<file path="config.mk">
export PLATFORM = asap7
export DESIGN_NAME = sd_spi_ctrl_flat
export DESIGN_NICKNAME = d
export VERILOG_FILES = /design/src/rtl/sd_spi_ctrl_if.sv /design/src/rtl/sd_spi_ctrl.sv /design/src/flat_wrapper.sv
export SDC_FILE = /design/constraint.sdc
export NUM_CORES = 1
export LEC_CHECK = 0
export CAP_MARGIN = 20
export CORE_UTILIZATION = 50
export CORNER = WC
export CTS_CLUSTER_SIZE = 28
export DETAILED_ROUTE_END_ITERATION = 10
export DONT_BUFFER_PORTS = 1
export PLACE_DENSITY = 0.68
export SLEW_MARGIN = 10
export SYNTH_ARGS = -nofsm -noshare
export SYNTH_HDL_FRONTEND = slang
export SYNTH_SLANG_ARGS = --single-unit
</file>
<file path="constraint.sdc">
# times in ps, capacitances in fF
create_clock -name clock -period 1390 [get_ports clock]
set_input_delay 208.5 -clock clock [delete_from_list [all_inputs] [get_ports clock]]
set_output_delay 208.5 -clock clock [all_outputs]
set_load 0.5 [all_outputs]
</file>
<file path="src/rtl/sd_spi_ctrl_if.sv">
// Decoder-side command/status bundle for the SD SPI controller.
// master = port decoder, slave = sd_spi_ctrl.
interface sd_spi_ctrl_if;
   logic       sd_signal;
   logic [1:0] sd_cmd;
   logic [7:0] sd_out;
   logic [7:0] sd_din;
   logic       sd_busy;
   logic       sd_timeout;

   modport master (
      output sd_signal, sd_cmd, sd_out,
      input  sd_din, sd_busy, sd_timeout
   );

   modport slave (
      input  sd_signal, sd_cmd, sd_out,
      output sd_din, sd_busy, sd_timeout
   );
endinterface

</file>
<file path="src/rtl/sd_spi_ctrl.sv">
// SD-card SPI sequencer: power-up clocking, chip-select control and
// mode-0 full-duplex byte exchange, with a CS-asserted idle watchdog.
module sd_spi_ctrl #(
   parameter int HALF_SLOW   = 63,
   parameter int HALF_FAST   = 2,
   parameter int INIT_PULSES = 80,
   parameter int TIMEOUT     = 25000000
) (
   input  logic        clock,
   input  logic        reset_n,
   sd_spi_ctrl_if.slave sd,
   output logic        spi_cs_n,
   output logic        spi_sclk,
   output logic        spi_mosi,
   input  logic        spi_miso
);

   localparam int HALF_MAX = (HALF_SLOW > HALF_FAST) ? HALF_SLOW : HALF_FAST;
   localparam int DIV_W    = $clog2(HALF_MAX + 1);
   localparam int WD_W     = $clog2(TIMEOUT + 1);

   localparam logic [DIV_W-1:0] SLOW_RLD  = DIV_W'(HALF_SLOW - 1);
   localparam logic [DIV_W-1:0] FAST_RLD  = DIV_W'(HALF_FAST - 1);
   localparam logic [DIV_W-1:0] DIV_ONE   = DIV_W'(1);
   localparam logic [7:0]       INIT_LAST = 8'(INIT_PULSES - 1);
   localparam logic [WD_W-1:0]  WD_MAX    = WD_W'(TIMEOUT);
   localparam logic [WD_W-1:0]  WD_ONE    = WD_W'(1);

   typedef enum logic [1:0] {IDLE, INIT, XFER, DONE} state_t;

   state_t           state;
   logic             sig_q;
   logic             start;
   logic [7:0]       shreg;
   logic [7:0]       rxreg;
   logic [DIV_W-1:0] div;
   logic [7:0]       bitcnt;
   logic [7:0]       din_q;
   logic             busy_q;
   logic             timeout_q;
   logic [WD_W-1:0]  wd;

   always_comb start = sd.sd_signal & ~sig_q;

   assign sd.sd_din     = din_q;
   assign sd.sd_busy    = busy_q;
   assign sd.sd_timeout = timeout_q;

   always_ff @(posedge clock) begin
      // Edge detector keeps tracking through reset so a strobe held across
      // reset release is not seen as a fresh command.
      sig_q <= sd.sd_signal;
      if (!reset_n) begin
         state     <= IDLE;
         spi_cs_n  <= 1'b1;
         spi_sclk  <= 1'b0;
         spi_mosi  <= 1'b1;
         shreg     <= '0;
         rxreg     <= '0;
         div       <= '0;
         bitcnt    <= '0;
         din_q     <= 8'hFF;
         busy_q    <= 1'b0;
         timeout_q <= 1'b0;
         wd        <= '0;
      end else begin
         case (state)
            IDLE: begin
               if (start) begin
                  busy_q    <= 1'b1;
                  timeout_q <= 1'b0;
                  wd        <= '0;
                  bitcnt    <= '0;
                  case (sd.sd_cmd)
                     2'd0: begin
                        state    <= INIT;
                        spi_cs_n <= 1'b1;
                        spi_mosi <= 1'b1;
                        spi_sclk <= 1'b0;
                        div      <= SLOW_RLD;
                     end
                     2'd1: begin
                        state    <= XFER;
                        shreg    <= sd.sd_out;
                        spi_mosi <= sd.sd_out[7];
                        spi_sclk <= 1'b0;
                        div      <= FAST_RLD;
                     end
                     2'd2: begin
                        state    <= DONE;
                        spi_cs_n <= 1'b0;
                     end
                     default: begin
                        state    <= DONE;
                        spi_cs_n <= 1'b1;
                     end
                  endcase
               end else if (spi_cs_n) begin
                  wd <= '0;
               end else if (wd != WD_MAX) begin
                  wd <= wd + WD_ONE;
                  if (wd == WD_MAX - WD_ONE)
                     timeout_q <= 1'b1;
               end
            end

            INIT: begin
               if (div != '0) begin
                  div <= div - DIV_ONE;
               end else begin
                  div      <= SLOW_RLD;
                  spi_sclk <= ~spi_sclk;
                  // A pulse is complete on its falling edge.
                  if (spi_sclk) begin
                     if (bitcnt == INIT_LAST)
                        state <= DONE;
                     else
                        bitcnt <= bitcnt + 8'd1;
                  end
               end
            end

            XFER: begin
               if (div != '0) begin
                  div <= div - DIV_ONE;
               end else begin
                  div <= FAST_RLD;
                  if (!spi_sclk) begin
                     spi_sclk <= 1'b1;
                     rxreg    <= {rxreg[6:0], spi_miso};
                  end else begin
                     spi_sclk <= 1'b0;
                     if (bitcnt[2:0] == 3'd7) begin
                        spi_mosi <= 1'b1;
                        din_q    <= rxreg;
                        state    <= DONE;
                     end else begin
                        bitcnt   <= bitcnt + 8'd1;
                        shreg    <= {shreg[6:0], 1'b0};
                        spi_mosi <= shreg[6];
                     end
                  end
               end
            end

            DONE: begin
               busy_q <= 1'b0;
               state  <= IDLE;
            end

            default: state <= IDLE;
         endcase
      end
   end

endmodule

</file>
<file path="src/flat_wrapper.sv">
// flat-port wrapper written by rule: the top's interface ports become plain ports
module sd_spi_ctrl_flat 
#(
   parameter int HALF_SLOW   = 63,
   parameter int HALF_FAST   = 2,
   parameter int INIT_PULSES = 80,
   parameter int TIMEOUT     = 25000000
)
  (clock, reset_n, spi_cs_n, spi_sclk, spi_mosi, spi_miso, sd_sd_signal, sd_sd_cmd, sd_sd_out, sd_sd_din, sd_sd_busy, sd_sd_timeout);
  sd_spi_ctrl_if sd_i ();
  input  logic clock;
  input  logic reset_n;
  output logic spi_cs_n;
  output logic spi_sclk;
  output logic spi_mosi;
  input  logic spi_miso;
  input wire logic [$bits(sd_i.sd_signal)-1:0] sd_sd_signal;
  input wire logic [$bits(sd_i.sd_cmd)-1:0] sd_sd_cmd;
  input wire logic [$bits(sd_i.sd_out)-1:0] sd_sd_out;
  output wire logic [$bits(sd_i.sd_din)-1:0] sd_sd_din;
  output wire logic [$bits(sd_i.sd_busy)-1:0] sd_sd_busy;
  output wire logic [$bits(sd_i.sd_timeout)-1:0] sd_sd_timeout;
  assign sd_i.sd_signal = sd_sd_signal;
  assign sd_i.sd_cmd = sd_sd_cmd;
  assign sd_i.sd_out = sd_sd_out;
  assign sd_sd_din = sd_i.sd_din;
  assign sd_sd_busy = sd_i.sd_busy;
  assign sd_sd_timeout = sd_i.sd_timeout;
  sd_spi_ctrl #(.HALF_SLOW(HALF_SLOW), .HALF_FAST(HALF_FAST), .INIT_PULSES(INIT_PULSES), .TIMEOUT(TIMEOUT)) u_core (.clock(clock), .reset_n(reset_n), .sd(sd_i), .spi_cs_n(spi_cs_n), .spi_sclk(spi_sclk), .spi_mosi(spi_mosi), .spi_miso(spi_miso));
endmodule
</file>
==> impl_results.md, run 1 <==
- Reg-to-reg startpoint: u_core.wd[0]$_SDFFE_PN0P_
- Crit path required time: 1476 ps
- R2r setup slk: 785 ps
- Worst hold path class: flip-flop to flip-flop
- Register area share after synthesis: 35.89%
- Post-CTS Resized: 0
- Syn_nets: 494
- Pin count of the biggest net entering global routing: 50
- Final worst path period need: 605.1 ps
- Max IR drop VDD: 1.039 mV
- CP Max Fanout: 11
- Fin worst setup slack: 784.9 ps
- Netlist area before placement: 56.88 sq um
- Routed WL: 966 um
- Clock skew: 7.640 ps
- First-pass GRT wire length: 1.591 mm
- Worst path slowest cell: OR4x1
- Tot GR Track Use: 7.402%
- DRC viols: 0
- Yosys reg bits: 70
- Slew Viols, Final: 0
- Setup slack after placement: 795.6 ps
- Crit path capture type: flip-flop
- Total grt overflow: 0
- Total number of vias: 3909
- Crit. Startpoint: u_core.wd[0]$_SDFFE_PN0P_
- Crit path DAT: 691 ps
- Pwr Density: 1988 nW/um^2
- Worst-path clk slew: 40 ps
- Iter 0 DRT Violations: 131
- Slew @ Worst Pin: 198.9 ps
- Top cells by area, synth: DFFHQNx1 (36%), NAND2x1 (7.5%), BUFx2 (6.7%), OA211x2 (6.4%), AO21x1 (6.2%)
- Initial core utilization: 50.77%
- CTS buffer count: 9
- Synth warnings: 1
- Status: finished, final reports clean
- Buf+Inv Stages, Crit Path: 0
- # diodes: 0
- Clock sink count: 70
- Most common cell in the netlist: DFFHQNx1
- Peak Freq: 1653 MHz
- Setup violations, final: 0
- Leak Pwr: 0.6926 uW
- Layout Utilization: 51.40%
- Synth cell count leaders: DFFHQNx1 (70), INVx1 (60), BUFx2 (52)
- Mapped Avg Cell Area: 0.1185 sq um
- Area Overhead vs Synth: 1.230%
- Row cnt: 39
- Clock root buffer: BUFx4
- Crit-path cells: OR5x1 -> OR4x1 -> OR5x1 -> OR4x1 -> AO21x1 -> OA211x2
- Cell taking the most area after synthesis: DFFHQNx1
- Gate Count Post-Synth: 480
- CP delay by family, top: simple AND/OR/NAND/NOR gates
- Final Hold Viols: 0
- Wire per inst: 1.851 um
- Reg-to-reg endpoint: u_core.wd[24]$_SDFFE_PN0P_
- Yosys top cell area share: 35.89%
- Vias in the first global route: 3390
- Setup TNS: 0 ps
- Share of cells above drive strength 1: 22.30%
- Worst path max stage delay: 113 ps
- Kind of critical path: flip-flop to flip-flop
- Share of async-settable or async-resettable flops after synthesis: 0%
- PortBufs: 0
- DIE HEIGHT: 12.67 um
- DR pass1 iterations: 4
- Clk buf depth: 2
- WP depth: 6
- RSZ-0062 raised after global routing: no
- R2R depth: 6
- Slew HR: 37.84%
- Placer congestion estimate: 0.5389
- Worst Setup EP: u_core.wd[24]$_SDFFE_PN0P_
- Synth cell types: 26
- H-tree depth: 3
- Nets: 453
- Startpoint types: flip-flop
- Chip width: 12.67 um
- Synth Flop Type: DFFHQNx1
- DR vias/cell: 7.489
- Max-cap violations: 0
- HPWL after DPL: 673.2 um
- Worst skew pair latency: 93 ps
- Antenna Violating Nets Remaining: 0
- Post CTS Setup Buffer Count: 0
- Ports: 27
- CTS tree: built
- CTS Hold Bufs: 0
- Die ar.: 160.4 sq um
- Crit share post-route: 43.53%
- Floorplan Core Area: 112.0 sq um
cell usage in the layout, fill, tap and decap left out:
cell type	n
DFFHQNx1	70
INVx1	60
NAND2x1	49
AO21x1	40
OA211x2	31
AND2x2	19
OA21x2	19
AND3x1	17
NOR2x1	16
OAI21x1	14
OR4x1	13
OR3x1	13
AO32x1	12
OR2x2	10
AND4x1	10
BUFx4	9
AOI211x1	8
OR5x1	7
AND5x1	7
AOI21x1	6
INVx3	2
BUFx24	2
BUFx2	2
NOR3x1	1
AO221x1	1
XOR2x2	1
AO22x1	1
AO33x2	1
INVx5	1
INVx6	1
BUFx10	1
cell families (layout without fill, tap and decap cells):
kind of cell | count (synthesis) | after routing | synth area share [%]
simple gates | 162 | 162 | 26.35
compound gates | 133 | 133 | 25.69
buf+inv | 114 | 78 | 11.79
flops | 70 | 70 | 35.89
xor+xnor | 1 | 1 | 0.2820
flip-flops by register name, summed over array words and instances (netlist names):
| signal | count |
|---|---|
| u_core.shreg | 7 |
| u_core.div | 6 |
| u_core.spi_mosi | 1 |
| u_core.spi_cs_n | 1 |
| u_core.state | 2 |
| u_core.wd | 25 |
| u_core.sig_q | 1 |
| u_core.spi_sclk | 1 |
| u_core.rxreg | 8 |
| u_core.sd.sd_din | 8 |
| u_core.sd.sd_busy | 1 |
| u_core.bitcnt | 8 |
| u_core.sd.sd_timeout | 1 |
area by class of cell:
type                       count  area, sq um
tap                           78        2.274
multi-input combinational    296        29.76
clock inverter                 4       0.3645
inverter                      60        2.624
fill                         580        54.44
sequential                    70        20.41
clock buffer                  12        1.997
timing repair buffer           2       0.1458
how the worst min path moves through the flow:
stage                                  from  slack, ps  cells past startpoint                           end
6_report       u_core.shreg[3]$_SDFFE_PN0P_         85                      1  u_core.shreg[3]$_SDFFE_PN0P_
5_1_grt                        sd_sd_signal         78                      0          u_core.sig_q$_DFF_P_
4_1_cts                        sd_sd_signal         84                      0          u_core.sig_q$_DFF_P_
3_5_place_dp   u_core.shreg[1]$_SDFFE_PN0P_         84                      1  u_core.shreg[1]$_SDFFE_PN0P_
3_3_place_gp   u_core.shreg[1]$_SDFFE_PN0P_         85                      1  u_core.shreg[1]$_SDFFE_PN0P_
2_1_floorplan  u_core.shreg[1]$_SDFFE_PN0P_         81                      1  u_core.shreg[1]$_SDFFE_PN0P_
stage by stage:
step           total power (uW)  instances  hold slack (ps)  area, sq um
2_1_floorplan             73.93        480            80.99        56.88
4_1_cts                   114.9        522            83.86        57.58
5_1_grt                   117.7        522            77.77        57.58
3_5_place_dp              73.78        506            83.75        55.21
6_report                  114.4        522            84.54        57.58
3_3_place_gp              73.55        506            84.76        55.21
where the power goes:
part / leakage [uW] / internal, uW / switching, uW
clock: 0.0449 / 24.0 / 18.4
combinational: 0.460 / 8.65 / 10.7
sequential: 0.188 / 49.8 / 2.16
total: 0.693 / 82.5 / 31.3
worst register-to-register path: stages, from the launching register on:
cell      delay, ps
DFFHQNx1        110
OR5x1           111
OR4x1           114
OR5x1           103
OR4x1            76
AO21x1           38
OA211x2          49
per-layer routing:
layer	up-vias	routed length, um	global-route usage [%]
M1	1568	-	-
M2	2129	422	18.43
M3	192	437	13.34
M4	20	91	2.920
M5	0	15	1.749
M6	0	0	0
M7	-	0	0
(Power assumes the default switching activity.)
==> run 2, diff against run 1 <==
- ABC_AREA: default -> 1
- PLACE_DENSITY: 0.68 -> 0.7
- clock period: 1390 -> 530 ps (I/O delays scaled with it)
==> run 2 against run 1 <==
Effect of this change: via count up 10%; sequential power grew to 3.3 times the previous value; largest cell class unchanged; largest power group is now combinational logic; final area increased by 24%; clock power up 100%; critical endpoint is now u_core.wd[20]$_SDFFE_PN0P_; critical path depth grew 2; first-iteration DRC count down 57%.
==> impl_results.md, run 2 <==
- Status: finished, final reports clean (unchanged)
- Clock root buffer: BUFx4 (unchanged)
- Design Area, Final: 71.28 sq um (was 57.58 sq um)
- Wire per inst: 1.666 um (was 1.851 um)
- Kind of critical path: flip-flop to flip-flop (unchanged)
- Worst-path clk slew: 37 ps (was 40 ps)
- Placer congestion estimate: 0.5077 (was 0.5389)
- Total number of vias: 4302 (was 3909)
- Gate Count Post-Synth: 574 (was 480)
- Row cnt: 43 (was 39)
- Total grt overflow: 0 (unchanged)
- Peak Freq: 2036 MHz (was 1653 MHz)
- Register name with the most flops: u_core.wd (unchanged)
- DP Area: 69.28 sq um (was 55.21 sq um)
- Crit path required time: 598 ps (was 1476 ps)
- Synth cell types: 32 (was 26)
- Worst path slowest cell: DFFHQNx1 (was OR4x1)
- Syn_nets: 588 (was 494)
- Fillers: 704 (was 580)
- Cell taking the most area after synthesis: DFFHQNx1 (unchanged)
- Crit. Startpoint: u_core.wd[12]$_SDFFE_PN0P_ (was u_core.wd[0]$_SDFFE_PN0P_)
- Most common cell in the netlist: NAND2x1 (was DFFHQNx1)
- Leak Pwr: 0.8114 uW (was 0.6926 uW)
- RSZ-0062 raised after global routing: no (unchanged)
- Initial core utilization: 50.61% (was 50.77%)
- Comb power frac: 41.4% (was 17.3%)
- Most frequent CP cell: AOI21x1
- Sequential share of power: 39.0% (was 45.6%)
- Vias in the first global route: 4156 (was 3390)
- Synth warnings: 1 (unchanged)
- Crit-path cells: NOR2x2 -> NAND2x2 -> NOR3x2 -> NAND3x1 -> AOI21x1 -> BUFx5 -> NAND2x1 -> AOI21x1 (was OR5x1 -> OR4x1 -> OR5x1 -> OR4x1 -> AO21x1 -> OA211x2)
- Pwr Density: 6123 nW/um^2 (was 1988 nW/um^2)
- Floorplan Core Area: 135.4 sq um (was 112.0 sq um)
- Crit path capture type: flip-flop (unchanged)
- Synth Flop Type: DFFHQNx1 (unchanged)
- Multi-input logic area: 42.15 sq um (was 29.76 sq um)
- # diodes: 0 (unchanged)
- Routed WL: 1.106 mm (was 966 um)
- Cell-internal power: 255.3 uW (was 82.48 uW)
- Area Overhead vs Synth: 3.998% (was 1.230%)
- Startpoint types: flip-flop (unchanged)
- Yosys reg bits: 70 (unchanged)
- Top cells by area, synth: DFFHQNx1 (30%), NAND2x1 (12%), AOI21x1 (11%), NOR2x1 (8.6%), INVx1 (4.9%) (was DFFHQNx1 (36%), NAND2x1 (7.5%), BUFx2 (6.7%), OA211x2 (6.4%), AO21x1 (6.2%))
- Register area share after synthesis: 29.78% (was 35.89%)
- H-tree depth: 3 (unchanged)
- Antenna Violating Nets Remaining: 0 (unchanged)
- Max IR drop VDD: 2.523 mV (was 1.039 mV)
- Largest register FFs: 25 (unchanged)
- CTS buffer count: 9 (unchanged)
- Clock sink count: 70 (unchanged)
- Synth cell count leaders: NAND2x1 (93), INVx1 (76), DFFHQNx1 (70) (was DFFHQNx1 (70), INVx1 (60), BUFx2 (52))
- Pin count of the biggest net entering global routing: 43 (was 50)
- Total net switching power: 180.3 uW (was 31.27 uW)
- DIE HEIGHT: 13.71 um (was 12.67 um)
- Worst skew pair latency: 94 ps (was 93 ps)
- Netlist area before placement: 68.54 sq um (was 56.88 sq um)
- Final worst path period need: 491.2 ps (was 605.1 ps)
- Storage cell area: 20.41 sq um (unchanged)
- Nets: 587 (was 453)
- Commonest non-fill, non-tap cell in the layout: NAND2x1 (was DFFHQNx1)
- Iter 0 DRT Violations: 56 (was 131)
- Die ar.: 187.9 sq um (was 160.4 sq um)
- Reg-to-reg startpoint: u_core.wd[12]$_SDFFE_PN0P_ (was u_core.wd[0]$_SDFFE_PN0P_)
- Crit share post-route: 92.67% (was 43.53%)
- DR pass1 iterations: 4 (unchanged)
- Clock power frac: 19.6% (was 37.1%)
- Chip width: 13.71 um (was 12.67 um)
- Worst path max stage delay: 119 ps (was 113 ps)
- Sw Ratio: 41.32% (was 27.32%)
- First-pass GRT wire length: 1.862 mm (was 1.591 mm)
- CP Max Fanout: 20 (was 11)
- DR vias/cell: 6.479 (was 7.489)
- Tot GR Track Use: 7.541% (was 7.402%)
- Clk buf depth: 2 (unchanged)
- Setup TNS: 0 ps (unchanged)
- Share of cells above drive strength 1: 18.69% (was 22.30%)
- Max-cap violations: 0 (unchanged)
- DRC viols: 0 (unchanged)
- Overall Power: 436.5 uW (was 114.4 uW)
- Slew @ Worst Pin: 229.0 ps (was 198.9 ps)
- Clock skew: 7.557 ps (was 7.640 ps)
- Most frequent cells in the layout: NAND2x1 (93), INVx1 (75), DFFHQNx1 (70), NOR2x1 (67), AOI21x1 (63) (was DFFHQNx1 (70), INVx1 (60), NAND2x1 (49), AO21x1 (40), OA211x2 (31))
- Ports: 27 (unchanged)
- Share of async-settable or async-resettable flops after synthesis: 0% (unchanged)
- Worst hold path startpoint: reset_n (was u_core.shreg[3]$_SDFFE_PN0P_)
- Yosys top cell area share: 29.78% (was 35.89%)
- Slew HR: 28.45% (was 37.84%)
- HPWL after DPL: 799.2 um (was 673.2 um)
- PortBufs: 0 (unchanged)
- Slew Viols, Final: 0 (unchanged)
- Setup violations, final: 0 (unchanged)
- Mapped Avg Cell Area: 0.1194 sq um (was 0.1185 sq um)
- Final Hold Viols: 0 (unchanged)
- Crit path DAT: 559 ps (was 691 ps)
- CTS tree: built (unchanged)
- Worst hold path class: input pin to flip-flop (was flip-flop to flip-flop)
- Post CTS Setup Buffer Count: 0 (unchanged)
==> run 2: cell families (layout without fill, tap and decap cells) <==
group / Yosys count / after routing / share of synthesized area, %
DFF: 70 / 70 / 29.78
xor gates and xnor gates: 18 / 18 / 4.212
and+or+nand+nor: 249 / 249 / 35.80
AOI/OAI and AO/OA: 134 / 134 / 21.48
buffers and inverters: 103 / 107 / 8.722
==> run 2: what timing repair did <==
item | 4_1_cts | 5_1_grt
resized for setup | 0 | 0
hold buffers | 4 | 0
endpoints found under the hold margin | 8 | 0
==> run 2: critical path, delay by kind of cell (launching register included) <==
kind | cells | cell delay (ps)
simple gates | 5 | 164
flops | 1 | 119
compound gates | 2 | 87
buf+inv | 1 | 90
==> run 2: path summary, 6_finish.rpt <==
kind                            cells past startpoint  slack, ps                           endpoint
worst max register to register                      8         39         u_core.wd[20]$_SDFFE_PN0P_
worst min register to register                      1         79  u_core.sd.sd_timeout$_SDFFE_PN0P_
worst min-delay path                                1          9     u_core.sd.sd_busy$_SDFFE_PN0P_
worst max-delay path                                8         39         u_core.wd[20]$_SDFFE_PN0P_
==> run 2: power groups by stage <==
stage,Sequential (uW),Combinational [uW],Clock [uW]
floorplan,173,175,0
global placement,175,178,0
detailed placement,176,180,0
CTS,170,182,87.0
global route,171,191,91.4
finish,170,181,85.5
==> run 2: layout make-up <==
cell class                 count  share of cell area, %
clock inverter                 5                 0.7159
tap                           86                  3.518
timing repair buffer          11                  1.248
inverter                      80                  5.073
sequential                    70                  28.64
clock buffer                  11                  1.677
multi-input combinational    401                  59.13
==> run 2: routing by layer <==
metal  global-route usage (%)  vias to the layer above  wire [um]
M7                          0                        -          0
M5                      2.911                        0         36
M2                      16.74                     2297        458
M3                      15.00                      157        544
M6                          0                        0          0
M1                          -                     1817          -
M4                      2.081                       31         67
==> run 2: per-stage QoR <==
step | util [%] | setup WS (ps) | hold WS (ps) | std cells
floorplan | - | 99.46 | 63.48 | 574
global placement | 51.16 | 54.93 | 63.60 | 644
detailed placement | 51.16 | 45.01 | 63.63 | 644
CTS | 52.64 | 39.76 | 5.670 | 664
global route | 52.64 | 21.10 | 0.6395 | 664
finish | 52.64 | 38.85 | 9.413 | 664
